--- src/rtl/keypad_scan4x4.sv ---
// Scanned 4x4 matrix-keypad reader: column strobe, row sync, debounce, key code out.
// Define KEYPAD_REPEAT_EN to add auto-repeat of key_valid while a key is held.
module keypad_scan4x4 #(
    parameter int unsigned SCAN_MAX       = 26999,
    parameter int unsigned DEBOUNCE_SCANS = 20
`ifdef KEYPAD_REPEAT_EN
    ,
    parameter int unsigned REPEAT_DELAY   = 500,
    parameter int unsigned REPEAT_RATE    = 100
`endif
) (
    input  logic       clk,
    input  logic       nrst,
    input  logic [3:0] row,
    output logic [3:0] col,
    output logic [3:0] key,
    output logic       key_valid,
    output logic       key_held
);
    localparam int unsigned CW = (SCAN_MAX > 0) ? $clog2(SCAN_MAX + 1) : 1;

    typedef enum logic [1:0] {S_SCAN, S_DEBOUNCE, S_PRESSED, S_RELEASE} state_t;
    state_t state, state_next;

    logic [3:0]    row_meta, rs;
    logic [CW-1:0] tcnt;
    logic          tick;
    logic [1:0]    col_idx, col_idx_next, row_idx, row_idx_next, row_win;
    logic [7:0]    cnt, cnt_next;
    logic [3:0]    key_next;
    logic          key_valid_next, key_held_next;
    logic          any_low, same_low, cap_high, deb_done, rep_pulse;

    always_ff @(posedge clk or negedge nrst) begin
        if (!nrst) begin
            row_meta <= '1;
            rs       <= '1;
        end else begin
            row_meta <= row;
            rs       <= row_meta;
        end
    end

    assign tick = (tcnt == CW'(SCAN_MAX));

    always_ff @(posedge clk or negedge nrst) begin
        if (!nrst)     tcnt <= '0;
        else if (tick) tcnt <= '0;
        else           tcnt <= tcnt + 1'b1;
    end

    // Lowest-numbered low row wins when several rows are pressed together.
    always_comb begin
        row_win = 2'd0;
        if      (!rs[0]) row_win = 2'd0;
        else if (!rs[1]) row_win = 2'd1;
        else if (!rs[2]) row_win = 2'd2;
        else if (!rs[3]) row_win = 2'd3;
    end

    assign any_low  = (rs != 4'hF);
    assign same_low = any_low && (row_win == row_idx);
    assign cap_high = rs[row_idx];
    assign deb_done = ((cnt + 8'd1) == 8'(DEBOUNCE_SCANS));
    assign col      = ~(4'b0001 << col_idx);

    always_ff @(posedge clk or negedge nrst) begin
        if (!nrst) state <= S_SCAN;
        else       state <= state_next;
    end

    always_comb begin
        state_next = state;
        if (tick) begin
            case (state)
                S_SCAN:     if (any_low) state_next = S_DEBOUNCE;
                S_DEBOUNCE: if (!same_low) state_next = S_SCAN;
                            else if (deb_done) state_next = S_PRESSED;
                S_PRESSED:  if (cap_high) state_next = S_RELEASE;
                S_RELEASE:  if (!cap_high) state_next = S_PRESSED;
                            else if (deb_done) state_next = S_SCAN;
                default:    state_next = S_SCAN;
            endcase
        end
    end

    always_comb begin
        col_idx_next   = col_idx;
        row_idx_next   = row_idx;
        cnt_next       = cnt;
        key_next       = key;
        key_valid_next = rep_pulse;
        key_held_next  = key_held;
        if (tick) begin
            case (state)
                S_SCAN: begin
                    if (!any_low) begin
                        col_idx_next = col_idx + 2'd1;
                    end else begin
                        row_idx_next = row_win;
                        cnt_next     = 8'd1;
                    end
                end
                S_DEBOUNCE: begin
                    if (!same_low) begin
                        col_idx_next = col_idx + 2'd1;
                    end else begin
                        cnt_next = cnt + 8'd1;
                        if (deb_done) begin
                            key_next       = {row_idx, col_idx};
                            key_valid_next = 1'b1;
                            key_held_next  = 1'b1;
                        end
                    end
                end
                S_PRESSED: begin
                    if (cap_high) cnt_next = 8'd1;
                end
                S_RELEASE: begin
                    if (cap_high) begin
                        cnt_next = cnt + 8'd1;
                        if (deb_done) begin
                            key_held_next = 1'b0;
                            col_idx_next  = col_idx + 2'd1;
                        end
                    end
                end
                default: ;
            endcase
        end
    end

    always_ff @(posedge clk or negedge nrst) begin
        if (!nrst) begin
            col_idx   <= '0;
            row_idx   <= '0;
            cnt       <= '0;
            key       <= '0;
            key_valid <= 1'b0;
            key_held  <= 1'b0;
        end else begin
            col_idx   <= col_idx_next;
            row_idx   <= row_idx_next;
            cnt       <= cnt_next;
            key       <= key_next;
            key_valid <= key_valid_next;
            key_held  <= key_held_next;
        end
    end

`ifdef KEYPAD_REPEAT_EN
    logic [15:0] rcnt;
    logic        rep_phase;
    logic        rep_hit;

    assign rep_hit   = ((rcnt + 16'd1) == (rep_phase ? 16'(REPEAT_RATE) : 16'(REPEAT_DELAY)));
    assign rep_pulse = (state == S_PRESSED) && tick && !cap_high && rep_hit;

    // Holding the counter clear outside PRESSED restarts it on every entry, including from RELEASE.
    always_ff @(posedge clk or negedge nrst) begin
        if (!nrst) begin
            rcnt      <= '0;
            rep_phase <= 1'b0;
        end else if (state != S_PRESSED) begin
            rcnt      <= '0;
            rep_phase <= 1'b0;
        end else if (tick && !cap_high) begin
            if (rep_hit) begin
                rcnt      <= '0;
                rep_phase <= 1'b1;
            end else begin
                rcnt <= rcnt + 16'd1;
            end
        end
    end
`else
    assign rep_pulse = 1'b0;
`endif
endmodule

--- config.mk ---
export PLATFORM = ihp-sg13g2
export DESIGN_NAME = keypad_scan4x4
export DESIGN_NICKNAME = d
export VERILOG_FILES = /design/src/rtl/keypad_scan4x4.sv
export SDC_FILE = /design/constraint.sdc
export NUM_CORES = 1
export LEC_CHECK = 0
export ABC_AREA = 1
export BUFFER_PORTS_ARGS = -buffer_cell sg13g2_buf_2
export CORE_ASPECT_RATIO = 0.7
export CORE_MARGIN = 20
export CORE_UTILIZATION = 58
export DETAILED_ROUTE_END_ITERATION = 7
export GPL_ROUTABILITY_DRIVEN = 0
export GPL_TIMING_DRIVEN = 0
export PLACE_DENSITY = 0.86
export RECOVER_POWER = 100
export SKIP_CTS_REPAIR_TIMING = 1
export SLEW_MARGIN = 20
export SYNTH_ARGS = -nofsm -noshare
export SYNTH_HDL_FRONTEND = slang
export SYNTH_SLANG_ARGS = --single-unit
export TNS_END_PERCENT = 100
--- constraint.sdc ---
create_clock -name clk -period 1.6 [get_ports clk]
set_input_delay 0.24 -clock clk [delete_from_list [all_inputs] [get_ports clk]]
set_output_delay 0.24 -clock clk [all_outputs]
set_load 0.02 [all_outputs]
## Word-level counts from Yosys, hierarchy flattened

Index checks and enable logic that the tools add are counted.

- Register bits: 43
- Bits of input ports: 6
- Output and inout bits: 10
- Word-level logic and storage cells: 76

- Add/sub/neg operators: 3
- Order comparisons: 1
- Eq/ne operators: 17
- Shift-type cells: 1
- Multiplexer cells: 33
- Bitwise operators: 1
- Reductions and logical operators: 10

Operators by type and width:

| operator | number |
|---|---|
| 2-to-1 mux 8 bit | 4 |
| one-hot mux 8 bit (4 select lines) | 1 |
| 2-to-1 mux 2 bit | 14 |
| inequality test 2 bit, second input constant | 8 |
| adder 15 x 1 -> 15 bit, second input constant | 1 |
| equality test 15 bit, second input constant | 1 |
| 2-to-1 mux 15 bit | 1 |
| AND reduction 6 bit | 2 |
| AND reduction 5 bit | 2 |
| 2-to-1 mux 1 bit | 9 |
| adder 8 x 1 -> 8 bit, second input constant | 1 |
| equality test 8 x 5 -> 1 bit, second input constant | 1 |
| one-hot mux 2 bit (4 select lines) | 1 |
| inequality test 3 bit, second input constant | 2 |
| one-hot mux 2 bit (3 select lines) | 1 |
| equality test 2 bit, second input constant | 2 |
| inequality test 4 bit, second input constant | 1 |
| inverter 4 bit | 1 |
| AND reduction 4 bit | 1 |
| left shift 1 x 2 -> 4 bit, first input constant | 1 |
| < comparator 2 x 3 -> 1 bit, second input constant | 1 |
| AND reduction 3 bit | 1 |
| nonzero test 3 bit | 1 |
| adder 2 x 1 -> 2 bit, second input constant | 1 |
| other kinds (7) | 7 |

## Logic depth before layout (Yosys ltp)

Gate-level depths: netlist of the first run.

- Depth after elaboration: 9
- Depth in mapped cells: 11
- Depth with buffers taken out: 11

## Least setup slack after synthesis of the first run

OpenSTA, ideal clock, no wires.

- Path kind: reg2reg
- Start: register tcnt[0]
- End: register tcnt[14]
- Library setup time: 0.119 ns
- Arrival time: 1.147 ns
- Slack: 0.334 ns
- Stages on the path, launching flop included: 10
- Cell sequence: dfrbpq_1 nand2_2 nor3_2 nand3_1 nor3_2 nand3_1 nor3_2 nand2_2 nand2_2 nor2b_2

- Longest elaborated chain between the ends: 2

RTL lines:

| item | line | source |
|---|---|---|
| start, declared | 26 | `logic [CW-1:0] tcnt;` |
| start signal, assigned | 49 | `else tcnt <= tcnt + 1'b1;` |
| adder 15 x 1 -> 15 bit or equality test 15 bit (tied branches) | 49, 44 |  |
| 2-to-1 mux 15 bit (*) | 48 | `else if (tick) tcnt <= '0;` |

Every way passes the cells marked *; elsewhere a longest branch is shown, timed or not.
A chain may end at the register's enable or synchronous reset.

## Worst setup path after layout of the first run

- Start: register cnt[1]
- End: register key[3]

- Longest elaborated chain between the ends: 3

RTL lines:

| item | line | source |
|---|---|---|
| start, declared | 29 | `logic [7:0] cnt, cnt_next;` |
| start signal, assigned | 144 | `cnt <= cnt_next;` |
| adder 8 x 1 -> 8 bit | 64 | `assign deb_done = ((cnt + 8'd1) == 8'(DEBOUNCE_SCANS));` |
| equality test 8 x 5 -> 1 bit | 64 |  |
| AND reduction 4 bit (no source line) | -- |  |
| end signal, assigned | 145 | `key <= key_next;` |
| end, declared | 16 | `output logic [3:0] key,` |

Every way passes these cells.

==> results.ini, run 1 <==
[outcome]
outcome = complete, no violations

[worst_setup_path]
crit_fanout = 8
arrival_ns = 1.58
path_class = flip-flop to flip-flop
required_ns = 1.70
crit_path_end_kind = flip-flop
startpoint_type = flip-flop

[die]
num_rows = 17
io_pins = 16
fp.dieH_microns = 107
initial_core_util_pct = 60.7
taps = 0
die_width_microns = 136
die_area_sq_um = 14500
coreArea_sq_um = 6140

[global_route]
grt_max_degree = 9
grt_pass1_wl_mm = 9.20
gr-total-overflow = 0
grt_pass1_vias = 1625
antenna_found_initial = 0
grt_usage_pct = 5.77

[power]
p_leak_nw = 148
fin_total_pwr_mw = 1.93
p_per_area_nw_per_um2 = 466
peakVddDrop_uv = 4650

[timing]
hold_viol = 0
min_period_ns = 1.48
whs_ns = 0.112
drv_slew = 0
setup_viol = 0
tightest_slew_ns = 0.244
finalCritPeriodShare_pct = 92.7
drv_fanout = 0
fmax_ghz = 0.674
setup_ws_ns = 0.116
slew_headroom_pct = 90.3
skew_ns = 0.00672

[synthesis]
synthTopCellsByArea = dfrbpq_1, nand2_1, o21ai_1, inv_1, nand3_1
synth_area_sq_um = 3720
ys_ff_latch = 43
ys_types = 22
synth_warnings = 1
synthTopCellsByCount = dfrbpq_1, inv_1, nand2_1
synth_top_cell_area_share_pct = 56.6
synthCells = 235
avgSynthCellArea_sq_um = 15.9
synthesis.nets = 241
yosysMostFrequentCell = dfrbpq_1
synth_seq_area_share_pct = 56.6
synth_top_area_cell = dfrbpq_1
ys.flop_type = dfrbpq_1

[route]
drt-pass1-iter-count = 4
metal2_length_mm = 2.77
metal3_length_mm = 2.70
highest_layer = Metal4
avgViaCountPerCell = 5.84
wl_mm = 5.63
post_drt_wl_per_cell_microns = 19.9
wl_metal4_microns = 157
drc = 0
drtIter0Drc = 53
ant_nets = 0
vias = 1646

[cells_and_area]
n_antenna_cell = 0
drive_gt1_share_pct = 9.57
fin_util_pct = 67.4
areaGrowthSynthToFinish_pct = 11.1
fin_nets = 285
finalNonFillerCells = 282

[placed_design]
hpwl_mm = 4.15
dp_cells = 259
preCtsSetupSlack_ns = 0.0568
portBuffers = 15

[clock_network]
clk_latency_ns = 0.23
cts.sinks = 43
cts_buffers = 9
path_clk_slew_ns = 0.05
ctsRootBufferMaster = buf_4
cts_htree_levels = 3
clockBufferDepth = 2
cts_tree = built

[run]
drv_cap = 0

[min_path]
holdCritPathClass = input port to flip-flop

critical path, cell delays in order (launching register included):
cell	delay, ns
dfrbpq_1	0.23
nand2_2	0.09
nor2_1	0.10
nand2_2	0.09
nor2_2	0.08
nand3_1	0.10
xnor2_1	0.14
nand2_2	0.10
nand2b_1	0.10
buf_2	0.08
buf_1	0.13
o21ai_1	0.11
registers in the layout, summed over array words and instances, names as in the netlist:
register / flops
row_idx: 2
state: 2
key_held: 1
cnt: 8
rs: 4
col_idx: 2
tcnt: 15
key_valid: 1
key: 4
row_meta: 4
final cells by class:
type	instances	area (sq um)
fill	286	2000
clock inverter	5	27.2
inverter	36	196
sequential	43	2110
multi-input combinational	154	1410
buffer	2	16.3
clock buffer	9	131
timing repair buffer	33	249
cell families after synthesis:
family                 after synthesis  share of synthesized area (%)
XOR/XNOR                            10                           3.90
AND/OR/NAND/NOR                    113                           26.3
buffers and inverters               38                           5.70
flip-flops                          43                           56.6
AO/OA/AOI/OAI                       31                           7.55
where the power goes:
group	switching, mW	total [mW]	internal [mW]
Sequential	0.00291	1.45	1.44
Combinational	0.0220	0.0317	0.00974
Clock	0.238	0.454	0.216
Total	0.263	1.93	1.67
through the flow:
stage	instance area (sq um)	setup TNS [ns]
floorplan	3720	0
global placement	3860	0
detailed placement	3930	0
CTS	4080	0
global route	4140	-0.0142
finish	4140	0
layer usage:
layer | track usage [%] | vias to the layer above
Metal5 | 0 | -
Metal4 | 0 | 0
Metal3 | 9.53 | 35
Metal2 | 14.1 | 727
Metal1 | - | 884
placed cells by master (no fill, tap or decap), types with 3 or more instances in the layout:
cell / Yosys / layout
dfrbpq_1: 43 / 43
inv_1: 36 / 41
nand2_1: 35 / 33
buf_1: 1 / 29
o21ai_1: 25 / 25
nor2_1: 21 / 21
nand3_1: 19 / 19
nor3_1: 10 / 10
buf_4: 0 / 9
xnor2_1: 7 / 7
nand2_2: 4 / 6
a21oi_1: 6 / 6
nand2b_1: 6 / 6
buf_2: 1 / 6
nor3_2: 3 / 3
nand4_1: 3 / 3
nor2b_1: 3 / 3
nor4_1: 3 / 3
xor2_1: 3 / 3
path summary, 6_finish.rpt:
path	from	endpoint	slack [ns]	depth (start not counted)
setup / recovery	cnt[1]$_DFFE_PN0P_	key[3]$_DFFE_PN0P_	0.12	11
hold / removal	row[0]	row_meta[0]$_DFF_PN1_	0.11	2
setup reg to reg	cnt[1]$_DFFE_PN0P_	key[3]$_DFFE_PN0P_	0.12	11
hold reg to reg	row_meta[1]$_DFF_PN1_	rs[1]$_DFF_PN1_	0.20	0
max in group asynchronous	nrst	key_valid$_DFF_PN0_	0.71	4
min in group asynchronous	nrst	state[0]$_DFFE_PN0P_	0.36	2
Power figures use the tool's default switching activity.
==> run 2: changes to the inputs <==
REMOVE_ABC_BUFFERS = 1   (was unset)
==> run 2 against run 1 <==
Net effect: final area fell by 1.6%; die area did not move; total power hardly changed; critical path depth is 1 lower; combinational power up 2%; non-clock buffer count is 8 lower; setup slack improved by 0.012 ns; sequential cell count unchanged.
==> results.ini, run 2 (synthesis gave the netlist of run 1 again) <==
[timing]
slew_headroom_pct = 88.5  ; -1.7 points
hold_viol = 0  ; unchanged
fmax_ghz = 0.679  ; +0.80%
skew_ns = 0.00688  ; +0.000157 ns
finalCritPeriodShare_pct = 92.0  ; -0.73 points
tightest_slew_ns = 0.287  ; +0.0435 ns
rsz0062_at_grt = no
fin_tns_setup_ns = 0  ; unchanged
setup_viol = 0  ; unchanged
whs_ns = 0.114  ; +0.00159 ns
setup_ws_ns = 0.128  ; +0.0118 ns
drv_fanout = 0  ; unchanged
drv_slew = 0  ; unchanged
min_period_ns = 1.47  ; -0.0118 ns

[cells_and_area]
seqCellArea_sq_um = 2110  ; unchanged
drive_gt1_share_pct = 8.76  ; -0.82 points
mostFrequentLayoutCell = dfrbpq_1
fill_cells = 310  ; +8.4%
design_area_sq_um = 4070  ; -1.6%
fin_nets = 277  ; -2.8%
largestRegisters = tcnt (15), cnt (8)
mostFrequentLayoutCells = dfrbpq_1, inv_1, nand2_1
regMostFlops = tcnt
n_antenna_cell = 0  ; unchanged
multi_input_area_sq_um = 1410  ; -0.51%
finalNonFillerCells = 274  ; -2.8%
fin_util_pct = 66.3  ; -1.1 points
largest_register_ffs = 15  ; unchanged
areaGrowthSynthToFinish_pct = 9.30

[min_path]
hold_start = row[3]
holdCritPathClass = input port to flip-flop

[power]
p_leak_nw = 145  ; -1.8%
internal_power_mw = 1.67  ; about the same
fin_total_pwr_mw = 1.93  ; about the same
swShare_pct = 13.6  ; about the same
peakVddDrop_uv = 4320  ; -7.0%
power_switching_mw = 0.262  ; -0.11%
p_per_area_nw_per_um2 = 474  ; +1.6%
clockPowerShare_pct = 23.4  ; about the same
power_frac_comb_pct = 1.7  ; about the same
seqPwrFrac_pct = 74.9  ; about the same

[worst_setup_path]
crit_path_end_kind = flip-flop
crit_fanout = 8  ; unchanged
critPathMaxStageDelay_ns = 0.22  ; about the same
crit_start = cnt[0]$_DFFE_PN0P_
crit_path_cell_trace = nand2_2 > nor2_1 > nand2_2 > nor2_2 > nand3_1 > xnor2_1 > nand2_2 > nand2b_1 > buf_1 > o21ai_1
rr_startpoint = cnt[0]$_DFFE_PN0P_
crit_top_cell = nand2_2
path_class = flip-flop to flip-flop
arrival_ns = 1.57  ; about the same
critPathSlowestCell = dfrbpq_1
startpoint_type = flip-flop
required_ns = 1.70  ; about the same

[clock_network]
cts_buffers = 9  ; unchanged
clockBufferDepth = 2  ; unchanged
cts_tree = built
cts_htree_levels = 3  ; unchanged
path_clk_slew_ns = 0.04  ; about the same
ctsRootBufferMaster = buf_4
clk_latency_ns = 0.23  ; about the same
cts.sinks = 43  ; unchanged

[route]
post_drt_wl_per_cell_microns = 19.8  ; -0.74%
vias = 1631  ; -0.91%
wl_metal4_microns = 160  ; +1.9%
metal2_length_mm = 2.62  ; -5.1%
drc = 0  ; unchanged
ant_nets = 0  ; unchanged
drt-pass1-iter-count = 4  ; unchanged
wl_mm = 5.43  ; -3.6%
avgViaCountPerCell = 5.95  ; +2.0%
metal3_length_mm = 2.64  ; -2.3%
drtIter0Drc = 48  ; -9.4%

[global_route]
gr-total-overflow = 0  ; unchanged
antenna_found_initial = 0  ; unchanged
grt_usage_pct = 5.71  ; -0.065 points
grt_pass1_vias = 1637  ; +0.74%
grt_pass1_wl_mm = 9.06  ; -1.6%
grt_max_degree = 9  ; unchanged

[placed_design]
dp_cells = 257  ; -0.77%
placed_area_sq_um = 3910  ; -0.42%
preCtsSetupSlack_ns = 0.0721  ; +0.0153 ns
hpwl_mm = 4.02  ; -3.2%
portBuffers = 15  ; unchanged

[die]
initial_core_util_pct = 60.7  ; unchanged
num_rows = 17  ; unchanged
coreArea_sq_um = 6140  ; unchanged
io_pins = 16  ; unchanged
taps = 0  ; unchanged
die_area_sq_um = 14500  ; unchanged
die_width_microns = 136  ; unchanged
fp.dieH_microns = 107  ; unchanged

[outcome]
outcome = complete, no violations

[run]
drv_cap = 0  ; unchanged

## run 2: changes by cell type in the layout (fill, tap and decap cells not counted), sizes merged
cell,before,now
buf,44,36
## run 2: layout make-up
| cell class | count | share of cell area, % |
|---|---|---|
| sequential | 43 | 51.7 |
| multi-input combinational | 154 | 34.5 |
| timing repair buffer | 27 | 5.04 |
| inverter | 36 | 4.81 |
| clock buffer | 9 | 3.21 |
| clock inverter | 5 | 0.668 |
## run 2: worst max-delay path, delay by kind of cell (launching register included)
family                 cells  cell delay [ns]
flip-flops                 1             0.22
AO/OA/AOI/OAI              1             0.11
AND/OR/NAND/NOR            7             0.72
buffers and inverters      1             0.15
XOR/XNOR                   1             0.13
## run 2: path summary, 6_finish.rpt
check	end	slack (ns)	cells past startpoint
min in group asynchronous	state[0]$_DFFE_PN0P_	0.31	2
setup / recovery	key[1]$_DFFE_PN0P_	0.13	10
hold / removal	row_meta[3]$_DFF_PN1_	0.11	2
setup reg to reg	key[1]$_DFFE_PN0P_	0.13	10
max in group asynchronous	key[1]$_DFFE_PN0P_	0.75	4
hold reg to reg	rs[2]$_DFF_PN1_	0.20	0
## run 2: power by group through the flow
stage	combinational, mW	sequential (mW)	clock (mW)
after floorplan	0.00901	1.46	0
after global placement	0.0268	1.46	0
after detailed placement	0.0322	1.46	0
after CTS	0.0325	1.45	0.462
after global routing	0.0358	1.44	0.501
final	0.0324	1.45	0.453
## run 2: per-layer routing
metal	vias up	global-route usage, %
Metal1	870	-
Metal2	719	13.5
Metal3	40	9.80
Metal4	2	0
Metal5	-	0
==> run 3: changes to the inputs <==
CORE_UTILIZATION = 63   (was 58)
CTS_CLUSTER_DIAMETER = 120   (was unset)
GPL_ROUTABILITY_DRIVEN = unset   (was 0)
PLACE_DENSITY = 0.92   (was 0.86)
clock period = 1.7 ns   (was 1.6 ns; I/O delays follow)
==> run 3 against run 2 <==
Net effect: maximum frequency is 2.5% lower; final cell count is 1.1% lower; non-clock buffer count is 3 lower; first-iteration DRC count is 56% higher; clock power is 7.5% lower; largest cell class unchanged; largest power group unchanged.
==> results.ini, run 3 (synthesis gave the netlist of run 1 again) <==
[worst_setup_path]
critical_path.top_delay_family = simple AND/OR/NAND/NOR gates
crit_top_cell = nor3_2
arrival_ns = 1.61  ; +0.04 ns
required_ns = 1.80  ; +0.10 ns
crit_path_cell_trace = nand2_2 > nor3_2 > nand3_1 > nor3_2 > nand3_1 > nor3_2 > nand2_1 > nand2_2 > nor2b_2
crit_path_end_kind = flip-flop
startpoint_type = flip-flop
path_buf_inv = 0  ; -1
critPathMaxStageDelay_ns = 0.23  ; about the same
path_class = flip-flop to flip-flop
crit_fanout = 4  ; -4
critPathSlowestCell = dfrbpq_1

[min_path]
holdCritPathClass = input port to flip-flop

[run]
drv_cap = 0  ; unchanged

[route]
post_drt_wl_per_cell_microns = 19.5  ; -1.6%
wl_mm = 5.28  ; -2.7%
avgViaCountPerCell = 5.92  ; -0.63%
ant_nets = 0  ; unchanged
vias = 1603  ; -1.7%
drt-pass1-iter-count = 4  ; unchanged
drtIter0Drc = 75  ; +56%
drc = 0  ; unchanged

[global_route]
grt_usage_pct = 5.73  ; +0.029 points
grt_max_degree = 9  ; unchanged
grt_pass1_wl_mm = 9.06  ; about the same
antenna_found_initial = 0  ; unchanged
grt_pass1_vias = 1650  ; +0.79%
gr-total-overflow = 0  ; unchanged

[power]
seqPwrFrac_pct = 75.2  ; +0.3 points
p_per_area_nw_per_um2 = 447  ; -5.7%
internal_power_mw = 1.57  ; -5.9%
p_leak_nw = 112  ; -23%
power_frac_comb_pct = 1.6  ; about the same
peakVddDrop_uv = 4370  ; +1.1%
swShare_pct = 13.2  ; -0.36 points
clockPowerShare_pct = 23.2  ; -0.2 points
power_switching_mw = 0.239  ; -8.8%
fin_total_pwr_mw = 1.81  ; -6.3%

[timing]
slew_headroom_pct = 88.0  ; -0.59 points
finalCritPeriodShare_pct = 88.8  ; -3.2 points
skew_ns = 0.00399  ; -0.00288 ns
rsz0062_at_grt = no
tightest_slew_ns = 0.302  ; +0.0147 ns
drv_fanout = 0  ; unchanged
fin_tns_setup_ns = 0  ; unchanged
min_period_ns = 1.51  ; +0.0371 ns
fmax_ghz = 0.663  ; -2.5%
drv_slew = 0  ; unchanged
setup_viol = 0  ; unchanged
hold_viol = 0  ; unchanged

[clock_network]
cts_buffers = 9  ; unchanged
ctsRootBufferMaster = buf_4
cts.sinks = 43  ; unchanged
cts_htree_levels = 3  ; unchanged
path_clk_slew_ns = 0.04  ; about the same
clockBufferDepth = 2  ; unchanged
cts_tree = built
clk_latency_ns = 0.22  ; about the same

[die]
coreArea_sq_um = 5540  ; -9.7%
die_width_microns = 132  ; -2.9%
die_area_sq_um = 13800  ; -5.3%
initial_core_util_pct = 67.2  ; +6.5 points
fp.dieH_microns = 104  ; -2.5%
num_rows = 16  ; -1
io_pins = 16  ; unchanged
taps = 0  ; unchanged

[placed_design]
hpwl_mm = 4.09  ; +1.9%
dp_cells = 257  ; unchanged
place_congestion = 0.503
portBuffers = 15  ; unchanged

[cells_and_area]
regMostFlops = tcnt
finalNonFillerCells = 271  ; -1.1%
mostFrequentLayoutCells = dfrbpq_1, inv_1, nand2_1
largestRegisters = tcnt (15), cnt (8)
areaGrowthSynthToFinish_pct = 8.67
mostFrequentLayoutCell = dfrbpq_1
drive_gt1_share_pct = 8.49  ; -0.27 points
n_antenna_cell = 0  ; unchanged
largest_register_ffs = 15  ; unchanged
fin_nets = 274  ; -1.1%

[outcome]
outcome = complete, no violations

## run 3: routing by layer
| layer | vias to the layer above | routed length, microns | share of wire, % | GRT usage, % |
|---|---|---|---|---|
| Metal5 | - | 25 | 0.47 | 0 |
| Metal4 | 2 | 102 | 1.9 | 0 |
| Metal3 | 26 | 2520 | 48 | 9.62 |
| Metal2 | 712 | 2630 | 50 | 13.9 |
| Metal1 | 863 | - | - | - |
## run 3: worst paths after layout
path | from | cells after the start | slack (ns) | to
max in group asynchronous | nrst | 3 | 0.98 | rs[2]$_DFF_PN1_
hold reg to reg | row_meta[0]$_DFF_PN1_ | 0 | 0.19 | rs[0]$_DFF_PN1_
min in group asynchronous | nrst | 2 | 0.39 | key_held$_DFFE_PN0P_
hold / removal | row[2] | 2 | 0.14 | row_meta[2]$_DFF_PN1_
setup / recovery | tcnt[0]$_DFF_PN0_ | 9 | 0.19 | tcnt[14]$_DFF_PN0_
setup reg to reg | tcnt[0]$_DFF_PN0_ | 9 | 0.19 | tcnt[14]$_DFF_PN0_
## run 3: metrics by stage
| stage | hold slack, ns | setup slack, ns | util [%] | instance area, sq um |
|---|---|---|---|---|
| after CTS | 0.130 | 0.109 | 73.4 | 4070 |
| after detailed placement | 0.184 | 0.121 | 70.5 | 3910 |
| after global routing | 0.112 | 0.0284 | 73.0 | 4050 |
| after global placement | 0.184 | 0.199 | 69.3 | 3840 |
| final | 0.141 | 0.191 | 73.0 | 4050 |
| after floorplan | 0.184 | 0.414 | - | 3710 |
## run 3: area by class of cell
type                            count  area, sq um
Clock buffer                        9          131
Sequential cell                    43         2110
Timing Repair Buffer               24          181
Fill cell                         255         1500
Inverter                           36          196
Multi-Input combinational cell    154         1410
Clock inverter                      5         27.2
## run 3: power by group through the flow
stage | logic [mW] | clock network [mW] | registers, mW
finish | 0.0297 | 0.419 | 1.36
floorplan | 0.00848 | 0 | 1.38
CTS | 0.0302 | 0.429 | 1.36
global route | 0.0332 | 0.467 | 1.36
global placement | 0.0253 | 0 | 1.38
detailed placement | 0.0298 | 0 | 1.38
